$ cat src/rtl/uart_pkg.sv
// uart_pkg: shared UART types, parity codes and baud divisor helper
package uart_pkg;
  typedef enum logic [2:0] {IDLE, START, DATA, PARITY, STOP} tx_state_t;
  localparam int PAR_NONE = 0;
  localparam int PAR_ODD = 1;
  localparam int PAR_EVEN = 2;
  function automatic int baud_div(input int clk_hz, input int baud);
    return (clk_hz + baud / 2) / baud;
  endfunction
endpackage

$ cat src/rtl/sync_fifo.sv
// sync_fifo: single-clock show-ahead FIFO; push when full and pop when empty are dropped
module sync_fifo #(
  parameter int WIDTH = 8,
  parameter int DEPTH = 16
) (
  input  logic                     clk50,
  input  logic                     reset,
  input  logic                     push,
  input  logic                     pop,
  input  logic [WIDTH-1:0]         din,
  output logic [WIDTH-1:0]         dout,
  output logic [$clog2(DEPTH):0]   level,
  output logic                     full,
  output logic                     empty
);
  localparam int AW = $clog2(DEPTH);
  logic [WIDTH-1:0] mem_q [DEPTH];
  logic [AW-1:0] wr_q, rd_q;
  logic [AW:0] level_q;
  logic do_push, do_pop;
  assign full = level_q == (AW+1)'(DEPTH);
  assign empty = level_q == '0;
  assign do_push = push && !full;
  assign do_pop = pop && !empty;
  assign dout = mem_q[rd_q];
  assign level = level_q;
  always_ff @(posedge clk50) if (do_push) mem_q[wr_q] <= din;
  always_ff @(posedge clk50) begin
    if (reset) begin
      wr_q <= '0;
      rd_q <= '0;
      level_q <= '0;
    end else begin
      wr_q <= do_push ? wr_q + AW'(1) : wr_q;
      rd_q <= do_pop ? rd_q + AW'(1) : rd_q;
      level_q <= level_q + (AW+1)'(do_push) - (AW+1)'(do_pop);
    end
  end
endmodule

$ cat src/rtl/uart_tx_fifo.sv
// uart_tx_fifo: FIFO-buffered UART transmitter, LSB first, optional parity and 2 stop bits
module uart_tx_fifo import uart_pkg::*; #(
  parameter int CLK_HZ = 50_000_000,
  parameter int BAUD = 115200,
  parameter int PARITY = 0,
  parameter int STOP_BITS = 1,
  parameter int FIFO_DEPTH = 16
) (
  input  logic                          clk50,
  input  logic                          reset,
  input  logic [7:0]                    tx_data,
  input  logic                          tx_valid,
  output logic                          tx_ready,
  output logic                          uart_tx,
  output logic                          busy,
  output logic [$clog2(FIFO_DEPTH):0]   fifo_level
);
  localparam int DIV = baud_div(CLK_HZ, BAUD);
  localparam int CW = $clog2(STOP_BITS * DIV + 1);
  localparam int LW = $clog2(FIFO_DEPTH) + 1;
  tx_state_t state_q, state_d;
  logic [CW-1:0] cnt_q, cnt_d;
  logic [2:0] bit_q, bit_d;
  logic [7:0] sh_q, sh_d, head;
  logic par_q, par_d, tx_q, tx_d, busy_q, busy_d;
  logic push, pop, full, empty, bit_end, load;
  logic [LW-1:0] lvl_nxt;
  sync_fifo #(.WIDTH(8), .DEPTH(FIFO_DEPTH)) u_fifo (
    .clk50(clk50), .reset(reset), .push(push), .pop(pop), .din(tx_data),
    .dout(head), .level(fifo_level), .full(full), .empty(empty)
  );
  assign tx_ready = !reset && !full;
  assign push = tx_valid && tx_ready;
  // the stop phase is timed as one long bit so two stop bits need no extra state
  assign bit_end = cnt_q == (state_q == STOP ? CW'(STOP_BITS * DIV - 1) : CW'(DIV - 1));
  assign load = !empty && (state_q == IDLE || (state_q == STOP && bit_end));
  assign pop = load;
  assign lvl_nxt = fifo_level + LW'(push) - LW'(pop);
  always_comb begin
    state_d = state_q;
    cnt_d = (state_q == IDLE || bit_end) ? '0 : cnt_q + CW'(1);
    bit_d = bit_q;
    sh_d = sh_q;
    par_d = par_q;
    tx_d = tx_q;
    case (state_q)
      IDLE: tx_d = 1'b1;
      START: if (bit_end) begin
        state_d = DATA;
        tx_d = sh_q[0];
      end
      DATA: if (bit_end) begin
        if (bit_q == 3'd7) begin
          state_d = (PARITY != PAR_NONE) ? uart_pkg::PARITY : STOP;
          tx_d = (PARITY != PAR_NONE) ? par_q : 1'b1;
        end else begin
          bit_d = bit_q + 3'd1;
          sh_d = sh_q >> 1;
          tx_d = sh_q[1];
        end
      end
      uart_pkg::PARITY: if (bit_end) begin
        state_d = STOP;
        tx_d = 1'b1;
      end
      STOP: if (bit_end) state_d = IDLE;
      default: state_d = IDLE;
    endcase
    if (load) begin
      state_d = START;
      tx_d = 1'b0;
      sh_d = head;
      bit_d = '0;
      par_d = (PARITY == PAR_ODD) ? ~^head : ^head;
    end
    busy_d = (state_d != IDLE) || (lvl_nxt != '0);
  end
  always_ff @(posedge clk50) begin
    if (reset) begin
      state_q <= IDLE;
      cnt_q <= '0;
      bit_q <= '0;
      sh_q <= '0;
      par_q <= 1'b0;
      tx_q <= 1'b1;
      busy_q <= 1'b0;
    end else begin
      state_q <= state_d;
      cnt_q <= cnt_d;
      bit_q <= bit_d;
      sh_q <= sh_d;
      par_q <= par_d;
      tx_q <= tx_d;
      busy_q <= busy_d;
    end
  end
  assign uart_tx = tx_q;
  assign busy = busy_q;
endmodule
$ cat config.mk
export PLATFORM = ihp-sg13g2
export DESIGN_NAME = uart_tx_fifo
export DESIGN_NICKNAME = d
export VERILOG_FILES = /design/src/rtl/uart_pkg.sv /design/src/rtl/sync_fifo.sv /design/src/rtl/uart_tx_fifo.sv
export SDC_FILE = /design/constraint.sdc
export NUM_CORES = 1
export LEC_CHECK = 0
export BUFFER_PORTS_ARGS = -buffer_cell sg13g2_buf_2
export CELL_PAD_IN_SITES_DETAIL_PLACEMENT = 1
export CELL_PAD_IN_SITES_GLOBAL_PLACEMENT = 1
export CORE_UTILIZATION = 52
export DETAILED_ROUTE_END_ITERATION = 6
export PLACE_DENSITY_LB_ADDON = 0.2
export SYNTH_ARGS = -nofsm -noshare
export SYNTH_HDL_FRONTEND = slang
export SYNTH_SLANG_ARGS = --single-unit
$ cat constraint.sdc
create_clock -name clk50 -period 4.1 [get_ports clk50]
set_input_delay 0.41 -clock clk50 [delete_from_list [all_inputs] [get_ports clk50]]
set_output_delay 0.41 -clock clk50 [all_outputs]
set_load 0.02 [all_outputs]
# Yosys cells after proc, flatten, opt, wreduce, memory -nomap -nowiden
# Memory sizes are Yosys's and may differ from the RTL's. A register that Yosys moved wholly into a read port is not among the register bits.
# Cells that the tools add are included.
# classes
add_sub_neg,8
multipliers,0
n_div,0
order_cmp,0
n_eq_ne,11
shift,0
mux,21
n_bitwise,1
reduce_logical,24
# op_table
operator,n
two-way mux 8 bit,4
two-way mux 3 bit,6
case mux 3 bit (5 select lines),1
adder 5 x 1 -> 5 bit,2
nonzero test 5 bit,2
subtractor 5 x 1 -> 5 bit,2
"adder 9 x 1 -> 9 bit, second input constant",1
"equality test 9 bit, second input constant",1
"!= test 3 bit, second input constant",3
"adder 4 x 1 -> 4 bit, second input constant",2
two-way mux 4 bit,2
two-way mux 1 bit,7
"equality test 3 x 2 -> 1 bit, second input constant",2
"equality test 3 bit, second input constant",2
logical AND 1 bit,6
AND reduction 3 bit,2
"equality test 5 bit, second input constant",1
zero test 5 bit,1
case mux 1 bit (4 select lines),1
AND reduction 4 bit,1
nonzero test 2 bit,2
OR reduction 2 bit,2
"adder 3 x 1 -> 3 bit, second input constant",1
"equality test 3 x 1 -> 1 bit, second input constant",1
other kinds (6),10
# totals
reg_bits,38
latch_bits,0
ram_bits,128
romBits,0
input_bits,11
mem_count,1
# memory_table
memory,words,width,read_ports,rd_clocked_by_memory_dff,write_ports,line_no,source
u_fifo.mem_q,16,8,1,1,1,sync_fifo.sv:17,logic [WIDTH-1:0] mem_q [DEPTH];

# Longest topological paths before layout
# Gate-level depths: netlist of run 1.
# depth
word_depth,8
mapped_depth,10
mapped_depth_nobuf,6

# Hierarchy
# A second synthesis of run 1 with hierarchy kept.
# hier_totals
cells_unflattened,638
hier_area_um2,15173.0
# modules_own_cells
mod,instances,cells_per_inst,area_per_inst_um2,seq_area_each_um2
sync_fifo,1,487,12723.7,7103.4
uart_tx_fifo,1,151,2449.3,1224.7

# Worst setup path before layout of run 1
# OpenSTA, ideal clock, no wires.
# synth_timing
path_type,in2reg
from,input port reset
to,memory u_fifo.mem_q[11][0]
t_arrival_ns,1.471
required_ns,3.978
slack_ns,2.506
path_stages,8
n_path_buf,3
cell_sequence,buf_1 a21oi_1 and2_1 buf_4 nand3_1 nor2_1 buf_4 mux2_1
# synth_via
elab_chain_len,6
# synth_lines
element,line_no,source
start: declaration,uart_tx_fifo.sv:10,"input logic reset,"
zero test 1 bit,uart_tx_fifo.sv:32,assign tx_ready = !reset && !full;
logical AND 1 bit,uart_tx_fifo.sv:32,
named net tx_ready,uart_tx_fifo.sv:13,"output logic tx_ready,"
logical AND 1 bit,uart_tx_fifo.sv:33,assign push = tx_valid && tx_ready;
logical AND 1 bit,sync_fifo.sv:23,assign do_push = push && !full;
two-way mux 1 bit,sync_fifo.sv:27,always_ff @(posedge clk50) if (do_push) mem_q[wr_q] <= din;
two-way mux 1 bit (implied by the code),sync_fifo.sv:27,
end: declaration,sync_fifo.sv:17,
# The timed path passes the listed nets, and every way through them passes these cells.

# Worst setup path after layout of run 1
# layout_timing
from,register u_fifo.level_q[0] (netlist: u_fifo.level[0])
to,memory u_fifo.mem_q[12][1]
# layout_via
elab_chain_len,7
# layout_lines
element,line_no,source
start: declaration,sync_fifo.sv:19,logic [AW:0] level_q;
start signal: assignment,sync_fifo.sv:36,level_q <= level_q + (AW+1)'(do_push) - (AW+1)'(do_pop);
equality test 5 bit (*),sync_fifo.sv:21,assign full = level_q == (AW+1)'(DEPTH);
zero test 1 bit (*),"sync_fifo.sv:23, uart_tx_fifo.sv:32",
logical AND 1 bit,uart_tx_fifo.sv:32,
logical AND 1 bit,uart_tx_fifo.sv:33,
logical AND 1 bit (*),sync_fifo.sv:23,
two-way mux 1 bit (*),sync_fifo.sv:27,
two-way mux 1 bit (implied by the code) (*),sync_fifo.sv:27,
# Mark *: on every way between the ends. The rest lies on a longest branch, timed or not.

==> results of run 1 <==
[cell usage after synthesis (all sizes together)]
library cell  count  share of area (%)
a21o              2               0.18
a21oi            12               0.73
a221oi            7               0.68
a22oi             2               0.15
and2              6               0.37
buf              65                4.7
dfrbpq          170                 56
dlygate4sd2       1              0.098
inv               5               0.18
mux2            135                 16
mux4             38                9.7
nand2            16               0.78
nand2b            8               0.49
nand3            10               0.61
nand3b            4               0.34
nand4             6               0.44
nor2             53                2.6
nor2b            19                1.2
nor3             14               0.90
nor4              4               0.44
o21ai            10               0.61
or2               1              0.073
or3               1              0.085
tiehi             1              0.049
xnor2             9               0.88
xor2             12                1.2
[layout by cell type, fill, tap and decap left out, types with 15 or more instances in the layout]
cell type / count
dfrbpq_1: 170
tiehi: 170
mux2_1: 135
nor2_1: 52
buf_1: 41
mux4_1: 38
buf_8: 33
nor2b_1: 18
buf_2: 18
nand2_1: 16
buf_16: 16
inv_1: 15
[through the flow]
stage,hold WS [ps],instances
3_3_place_gp,275,773
3_5_place_dp,307,773
5_1_grt,201,832
2_1_floorplan,265,780
4_1_cts,196,832
6_report,224,832
[cells by family after synthesis]
| family | after synthesis |
|---|---|
| AOI/OAI and AO/OA | 33 |
| xor gates and xnor gates | 21 |
| buffers and inverters | 71 |
| DFF | 170 |
| muxes | 173 |
| other | 1 |
| and+or+nand+nor | 142 |
[cell type report]
class,count,area (sq um),share of cell area [%]
sequential,170,8330,47.9
multi-input combinational,369,5790,33.3
clock buffer,49,1500,8.65
tie,170,1230,7.09
timing repair buffer,59,461,2.65
clock inverter,10,54.4,0.313
inverter,5,27.2,0.156
[layer usage]
layer | track usage, % | part of all wire (%) | vias up
Metal5 | 0 | 0 | -
Metal4 | 0 | 1.2 | 0
Metal3 | 12.6 | 41 | 46
Metal2 | 22.9 | 58 | 2284
Metal1 | - | - | 2609
[power groups by stage]
stage / clock [mW] / sequential (mW) / combinational [mW]
CTS: 1.73 / 2.50 / 0.597
global route: 1.81 / 2.51 / 0.653
floorplan: 0 / 2.49 / 0.506
finish: 1.71 / 2.50 / 0.595
detailed placement: 0 / 2.52 / 0.593
global placement: 0 / 2.51 / 0.575
[registers in the layout, indices dropped and copies added, names as in the netlist, named ones only]
name,cells
bit_q,3
busy,1
u_fifo.wr_q,4
u_fifo.level,5
u_fifo.rd_q,4
uart_tx,1
sh_q,8
cnt_q,9
u_fifo.mem_q,128
state_q,3
[final timing paths]
kind / start / to / slack (ps) / cells after the start
min: reset / sh_q[0] / 220 / 2
max reg2reg: u_fifo.level[0] / u_fifo.mem_q[12][1] / 2020 / 6
max: u_fifo.level[0] / u_fifo.mem_q[12][1] / 2020 / 6
min reg2reg: uart_tx / uart_tx / 310 / 1
==> metrics.txt, run 1 <==
DP Worst Slack between 1500 and 2000 ps; setup slack after layout 2020 ps; Switching Share 19.0%; Final Max Tran Viols 0; Critical Path Max Stage Delay 730 ps; total number of vias approximately 4900; Mapped Area ~0.015 sq mm; crit-path max FO 8; NetSw about 900 uW; combinational share of power between 10% and 20%; power share of the clock group a little over a third; vias per inst between 5 and 6; mux contribution to synthesized area between 20% and 30%; clock transition at the registers of the reported paths ~30 ps; Crit. End Element flop; largest net degree at the start of global routing 17; crit path DAT between 2000 and 2500 ps; GRT Overall Usage ~8.6%; core area 0.0280 sq mm; Post-CTS Hold Buffers 0; Peak Freq roughly 480 MHz; fin area roughly 0.017 sq mm; post-CTS sizing 0; xor and xnor area share after synthesis 2.05%; Starting Density 53.1%; Clock Skew just over 8 ps; register area share after synthesis 56.0%; WL Metal2 around 15000 um; TNS Setup 0 ps; FILL cells roughly 1600; WL Metal3 10600 um; Clock Latency Late Sink between 300 and 400 ps; Die W roughly 200 um; Setup violations, final 0; combinational family with the most area after synthesis multiplexers; First DRT Iteration DRCs 225; Num CTS Buffers 49; sequential power share 52.0%; Final Hold Viols 0; Tap Count 0; Avg Cell Area, Syn 24.3 sq um; wire length per cell around 30 um; Final min period 2080 ps; DRT Pass-1 Iters 4; CP Buf/Inv Count 1; routed wl Metal4 305 um; TritonCTS clock tree done; postcts setup bufs 0; crit path kind reg2reg; Post-DP Area roughly 0.016 sq mm; RSZ-0062 raised after global routing false; # port buffers 18; CP delay by family, top simple AND/OR/NAND/NOR gates; routability-driven placement congestion ratio ~0.45; status finished with violations; clk root buf buf_8; Seq cells post-synth 170; max-cap check violation count 0; Leak 700 nW; nets 835; share of post-route cells with drive strength above 1 approximately 8.9%; actual slew at the worst max-slew pin around 860 ps; die area 0.0417 sq mm; H-tree depth 5; initial antenna violation count 0; max-fanout violation count 1; wire length of the first global-routing pass ~40000 um; FP Rows between 40 and 50; Int Pwr approximately 4 mW; Power Density approximately 280 mW/mm^2; complex-gate fraction of the synthesized area approximately 2.4%; HPWL after DPL 18600 um; number of global-route vias before repair roughly 5500; Final period util 50.7%; ANT cells 0; Cell Chain, Critical Path nor4_2, a21oi_1, nand2_1, nor4_1, buf_1, mux2_1; die height roughly 200 um; Critical Path RT 4350 ps; Routed WL roughly 26000 um; crit start category flop; final core occ between 60% and 70%; Top Ports 19; Peak VDD IR approximately 3 mV; Pwr Total a little under 5 mW; Sink Count 170; CP max-delay cell nor4_1; simple-gate share of the synthesized area 8.32%; Routed Antenna Nets 0; Gate Count Post-Synth a little over 600; total gr overflow 0; Ys Warns 1; worst min path class in2reg; synth unique cells 34; violated checks max-fanout violations; CTS max path bufs 3; Area growth syn-to-layout 17.0%; relative slew slack 65.8%; DRC 0
No activity file was read; power rests on OpenSTA's default activity.
==> run 2: changes to the inputs <==
- ABC_AREA: unset -> 1
- CORE_UTILIZATION: 52 -> 45
- clock period: 4.1 -> 1.8 ns (I/O delays scaled with it)
==> run 2 against run 1 <==
The flow still finishes with violations (max-fanout violations). Critical path depth is 6 higher. Clock skew rose by 1.3 ps. Sequential power is 130% higher. Combinational power grew to 3.4 times the previous value. Critical endpoint is now busy. Largest power group unchanged.
==> metrics.txt, run 2 <==
Sink Count 170 (unchanged); wire length of the first global-routing pass 48800 um (was 40100 um); total number of vias 6912 (was 4939); relative slew slack 88.4% (was 65.8%); Clock Latency Late Sink 380 ps (was 370 ps); share of the synthesized area in the top cell type 55.4% (was 56.0%); Routed WL 30100 um (was 25700 um); r2r endpoint busy (was u_fifo.mem_q[12][1]); Die W 218 um (was 204 um); DRT Pass-1 Iters 5 (was 4); Clock Skew 9.42 ps (was 8.14 ps); FF-to-FF Start cnt_q[0] (was u_fifo.level[0]); crit start category flop (unchanged); TNS Setup 0 ps (unchanged); clk root buf buf_8 (unchanged); synth top area cells dfrbpq_1, o21ai_1, nand2_1 (was dfrbpq_1, mux2_1, mux4_1); largest net degree at the start of global routing 17 (unchanged); number of global-route vias before repair 7497 (was 5530); Avg Cell Area, Syn 15.6 sq um (was 24.3 sq um); max-fanout violation count 1 (unchanged); synth unique cells 28 (was 34); ANT cells 0 (unchanged); TritonCTS clock tree done (unchanged); most frequent cells in the layout dfrbpq_1, tiehi, o21ai_1 (was dfrbpq_1, tiehi, mux2_1); vias per inst 5.54 (was 5.94); Crit. End Element flop (unchanged); CTS max path bufs 3 (unchanged); Hold Path Sink u_fifo.mem_q[15][4] (was sh_q[0]); combinational share of power 17.1% (was 12.4%); CP max-delay cell nand3_1 (was nor4_1); Cell Chain, Critical Path nand2_2, nor2_2, nand3_1, nand2_2, nand3_1, a21oi_2, nand3_1, nand2_2, nand2b_2, nor2b_2, nor2_2, nand2_2 (was nor4_2, a21oi_1, nand2_1, nor4_1, buf_1, mux2_1); postcts setup bufs 0 (unchanged); hold path depth 3 (was 2); Final min period 1590 ps (was 2080 ps); HPWL after DPL 22500 um (was 18600 um); Peak VDD IR 12.9 mV (was 3.04 mV); Power Density 643 mW/mm^2 (was 276 mW/mm^2); Int Pwr 9.02 mW (was 3.89 mW); wire length per cell 24.2 um (was 30.9 um); Gate Count Post-Synth 966 (was 611); status finished with violations (unchanged); Peak Freq 629 MHz (was 481 MHz); Tap Count 0 (unchanged); Switching Share 22.9% (was 19.0%); worst min path class in2reg (unchanged); Leak 857 nW (was 700 nW); crit path DAT 1850 ps (was 2320 ps); core area 0.0324 sq mm (was 0.0280 sq mm); power share of the clock group 33.4% (was 35.6%); die height 218 um (was 204 um); crit path kind reg2reg (unchanged); register area share after synthesis 55.4% (was 56.0%); share of post-route cells with drive strength above 1 9.78% (was 8.89%); initial antenna violation count 0 (unchanged); total gr overflow 0 (unchanged); crit-path max FO 5 (was 8); # port buffers 18 (unchanged); violated checks max-fanout violations (unchanged); top flop regs u_fifo.mem_q (128), cnt_q (9), sh_q (8) (unchanged); Top reg by flops u_fifo.mem_q (unchanged); top_reg_cell synth dfrbpq_1 (unchanged); actual slew at the worst max-slew pin 290 ps (was 858 ps); Area growth syn-to-layout 21.1% (was 17.0%); reg2reg setup slack 210 ps (was 2020 ps); hold slack 18.2 ps (was 224 ps); Num CTS Buffers 49 (unchanged); synth cell count leaders dfrbpq_1, o21ai_1, nand2_1, nand3_1, inv_1 (was dfrbpq_1, mux2_1, nor2_1, mux4_1, buf_1); Routed Antenna Nets 0 (unchanged); FP Rows 47 (was 44); most frequent cell after synthesis dfrbpq_1 (unchanged); FILL cells 2213 (was 1587); Top Ports 19 (unchanged); routability-driven placement congestion ratio 0.457 (was 0.446); Largest register FFs 128 (unchanged); RSZ-0062 raised after global routing false (unchanged); Seq cells post-synth 170 (unchanged); Starting Density 46.4% (was 53.1%); Final Max Tran Viols 0 (unchanged); crit path from cnt_q[0] (was u_fifo.level[0]); NetSw 2.69 mW (was 914 uW); Setup violations, final 0 (unchanged); sequential power share 49.6% (was 52.0%); Pwr Total 11.7 mW (was 4.80 mW); Critical Path RT 2060 ps (was 4350 ps); Mapped Area 0.0150 sq mm (was 0.0149 sq mm); Worst Hold Launch tx_data[4] (was reset); Final period util 88.3% (was 50.7%); clock transition at the registers of the reported paths 30 ps (about the same); First DRT Iteration DRCs 353 (was 225); DRC 0 (unchanged); max-cap check violation count 0 (unchanged); Ys Warns 1 (unchanged); Synth area leader dfrbpq_1 (unchanged); GRT Overall Usage 8.77% (was 8.59%); nets 1251 (was 835); die area 0.0474 sq mm (was 0.0417 sq mm); H-tree depth 5 (unchanged); Critical Path Max Stage Delay 230 ps (was 730 ps); most used cell, CP nand2_2; Final Hold Viols 0 (unchanged); Worst R2R Path Depth 12 (was 6)
## run 2: cell types whose count changed in the layout (fill, tap and decap cells not counted), sizes merged, moves of 55 or more
cell / delta
nand2: +168
o21ai: +154
mux2: -135
nand3: +93
inv: +77
nand2b: +55
## run 2: area by class of cell
| class | instances | area [sq um] | share of cell area, % |
|---|---|---|---|
| Timing Repair Buffer | 110 | 865 | 4.75 |
| Multi-Input combinational cell | 657 | 5780 | 31.7 |
| Clock buffer | 49 | 1500 | 8.26 |
| Sequential cell | 170 | 8330 | 45.7 |
| Tie cell | 170 | 1230 | 6.77 |
| Clock inverter | 10 | 54.4 | 0.299 |
| Inverter | 82 | 455 | 2.50 |
## run 2: logic make-up after synthesis
family | count (synthesis) | share of synthesized area (%)
buffers and inverters | 138 | 6.21
xor gates and xnor gates | 4 | 0.386
and+or+nand+nor | 424 | 24.1
AOI/OAI and AO/OA | 229 | 13.9
DFF | 170 | 55.4
other | 1 | 0.0483
## run 2: worst max path at each step
stage	end	slack (ps)	cells after the start
after floorplan	u_fifo.mem_q[11][0]	430	11
after global placement	flop	260	10
after detailed placement	flop	160	10
after CTS	u_fifo.rd_q[2]	140	10
after global routing	busy	30	12
final	busy	210	12
## run 2: critical path: cells and delay by family (launching register included)
family / cells / cell delay, ps
flip-flops: 1 / 220
AO/OA/AOI/OAI: 1 / 160
AND/OR/NAND/NOR: 11 / 1090
## run 2: through the flow
stage / util [%] / setup slack, ps / instance area [sq um] / cells
CTS: 56.2 / 137 / 18200 / 1248
floorplan: - / 429 / 16300 / 1135
finish: 56.2 / 211 / 18200 / 1248
global route: 56.2 / 29.1 / 18200 / 1248
global placement: 51.3 / 257 / 16600 / 1188
detailed placement: 51.3 / 163 / 16600 / 1188
## run 2: power by group through the flow
stage	Combinational, mW	Sequential (mW)	Clock [mW]
final	2.00	5.81	3.91
after global routing	2.26	5.84	4.14
after CTS	2.01	5.81	3.95
after detailed placement	1.99	5.85	0
after global placement	1.95	5.85	0
after floorplan	1.37	5.83	0
## run 2: timing repair
item / in CTS / in global routing
endpoints found under the hold margin: 1 / 0
endpoints found under the setup margin: 0 / 2
resized for setup: 0 / 1
hold buffers: 1 / 0
## run 2: metal layers
metal	up-vias	routed length, um	global-route usage (%)
Metal5	-	7	0
Metal4	4	789	0
Metal3	100	13200	13.8
Metal2	3101	16100	22.2
Metal1	3707	-	-
==> run 3: changes to the inputs <==
- BUFFER_PORTS_ARGS: -buffer_cell sg13g2_buf_2 -> unset
- DONT_BUFFER_PORTS: unset -> 1
==> run 3 against run 2 <==
The run still ends with max-fanout violations unresolved. Sequential cell count unchanged. Power increased by 0.15%. Wire length increased by 2.1%. Non-clock buffer count decreased by 2. Utilization decreased by 0.067 points. Register-to-register slack got worse by 20 ps. Critical path depth increased by 1. Critical path type unchanged. Sequential share of layout area increased by 0.055 points. Sequential power about the same. Fmax decreased by 0.95%. Clock power about the same.
==> metrics.txt, run 3 (same netlist as run 2, synthesis figures left out) <==
status finished with violations (unchanged); violated checks max-fanout violations (unchanged); Int Pwr 9.01 mW (was 9.02 mW); NetSw 2.72 mW (was 2.69 mW); die height 218 um (unchanged); WL Metal3 13700 um (was 13200 um); Routed WL 30800 um (was 30100 um); Num CTS Buffers 49 (unchanged); DRC 0 (unchanged); Leak 856 nW (was 857 nW); Switching Share 23.2% (was 22.9%); clk root buf buf_8 (unchanged); clock transition at the registers of the reported paths 30 ps (about the same); top flop regs u_fifo.mem_q (128), cnt_q (9), sh_q (8) (unchanged); ANT cells 0 (unchanged); Final period util 89.1% (was 88.3%); Clock Latency Late Sink 370 ps (was 380 ps); wire length per cell 24.7 um (was 24.2 um); Sink Count 170 (unchanged); die area 0.0474 sq mm (unchanged); FILL cells 2223 (was 2213); total gr overflow 0 (unchanged); Power Density 645 mW/mm^2 (was 643 mW/mm^2); routability-driven placement congestion ratio 0.455 (was 0.457); TritonCTS clock tree done (unchanged); Top Ports 19 (unchanged); initial antenna violation count 0 (unchanged); Non-Filler Instances 1246 (was 1248); relative slew slack 87.0% (was 88.4%); max-cap check violation count 0 (unchanged); vias per inst 5.49 (was 5.54); Top reg by flops u_fifo.mem_q (unchanged); # port buffers 0 (was 18); most frequent cells in the layout dfrbpq_1, tiehi, o21ai_1 (unchanged); Routed Antenna Nets 0 (unchanged); Area growth syn-to-layout 21.0% (was 21.1%); share of post-route cells with drive strength above 1 8.51% (was 9.78%); final core occ 56.2% (about the same); power share of the clock group 33.2% (was 33.4%); First DRT Iteration DRCs 358 (was 353); Post-DP Area 0.0165 sq mm (was 0.0166 sq mm); combinational share of power 17.2% (was 17.1%); post-CTS sizing 0 (unchanged); sequential power share 49.7% (was 49.6%); number of global-route vias before repair 7452 (was 7497); Die W 218 um (unchanged); largest net degree at the start of global routing 18 (was 17); crit path kind reg2reg (unchanged); Setup violations, final 0 (unchanged); nets 1249 (was 1251); total number of vias 6843 (was 6912); crit path DAT 1860 ps (was 1850 ps); FP Rows 47 (unchanged); GRT Overall Usage 8.88% (was 8.77%); Critical Path RT 2050 ps (was 2060 ps); crit-path max FO 7 (was 5); TNS Setup 0 ps (unchanged); Starting Density 46.4% (unchanged); HPWL after DPL 23000 um (was 22500 um); max-fanout violation count 1 (unchanged); core area 0.0324 sq mm (unchanged); Clock Skew 5.86 ps (was 9.42 ps); DRT Pass-1 Iters 4 (was 5); Peak Freq 623 MHz (was 629 MHz); Final min period 1600 ps (was 1590 ps); Final Max Tran Viols 0 (unchanged); wire length of the first global-routing pass 49300 um (was 48800 um); worst min path class in2reg (unchanged); actual slew at the worst max-slew pin 325 ps (was 290 ps); Peak VDD IR 10.4 mV (was 12.9 mV); routed wl Metal4 485 um (was 789 um); crit start category flop (unchanged); fin area 0.0182 sq mm (about the same); H-tree depth 5 (unchanged); Placed Cells 1177 (was 1188); WL Metal2 16600 um (was 16100 um); RSZ-0062 raised after global routing false (unchanged); CTS max path bufs 3 (unchanged); Crit. End Element flop (unchanged); Largest register FFs 128 (unchanged); Tap Count 0 (unchanged); Final Hold Viols 0 (unchanged)
-- run 3: cell types whose count changed in the layout (fill, tap and decap cells not counted) --
cell / change
buf_8: -1
nor3_1: +1
buf_2: -15
buf_4: +1
buf_1: +9
nor3_2: -1
dlygate4sd3_1: +4
-- run 3: worst max-delay path, stage by stage, from the launching register on --
cell and delay, ps:
dfrbpq_1 240, nor2_2 120, nand3_1 120, nor2b_1 130, nor2b_2 70, nand2_2 90
nand2_1 120, a21oi_2 130, nand3_1 170, nand2_2 60, nand2b_2 40, nor2b_2 90
nor2_2 60, nand2_2 50
-- run 3: power by group through the flow --
| stage | registers, mW | logic, mW | clock network (mW) |
|---|---|---|---|
| after floorplan | 5.83 | 1.37 | 0 |
| after global placement | 5.86 | 1.93 | 0 |
| after detailed placement | 5.88 | 1.97 | 0 |
| after CTS | 5.83 | 2.00 | 3.93 |
| after global routing | 5.86 | 2.27 | 4.12 |
| final | 5.83 | 2.01 | 3.89 |
-- run 3: what timing repair did --
item / in CTS / in global routing
endpoints found under the hold margin: 23 / 0
setup buffers: 0 / 3
hold buffers: 5 / 0
setup endpoints to repair: 0 / 3
-- run 3: path summary, 6_finish.rpt --
kind / endpoint / slack, ps / from / depth (start not counted)
worst min-delay path: uart_tx / 30 / reset / 2
worst max register to register: busy / 200 / u_fifo.level[3] / 13
worst max-delay path: busy / 200 / u_fifo.level[3] / 13
worst min register to register: u_fifo.mem_q[10][3] / 280 / u_fifo.mem_q[10][3] / 2
-- run 3: layer usage --
layer | track usage [%] | part of all wire [%] | vias up
Metal5 | 0 | 0 | -
Metal2 | 22.3 | 54 | 3086
Metal4 | 0.120 | 1.6 | 0
Metal3 | 14.0 | 44 | 56
Metal1 | - | - | 3701
-- run 3: per-stage QoR --
step | setup WS, ps | total power, mW | hold slack, ps
detailed placement | 162 | 7.85 | 263
finish | 196 | 11.7 | 33.2
floorplan | 429 | 7.19 | 257
CTS | 145 | 11.8 | 19.0
global placement | 235 | 7.79 | 261
global route | 16.9 | 12.2 | 28.2
-- run 3: cell type report --
cell class | instances | area (sq um) | area share (%)
inverter | 82 | 455 | 2.50
tie | 170 | 1230 | 6.78
sequential | 170 | 8330 | 45.8
clock buffer | 49 | 1500 | 8.27
multi-input combinational | 657 | 5770 | 31.7
timing repair buffer | 108 | 851 | 4.68
clock inverter | 10 | 54.4 | 0.299
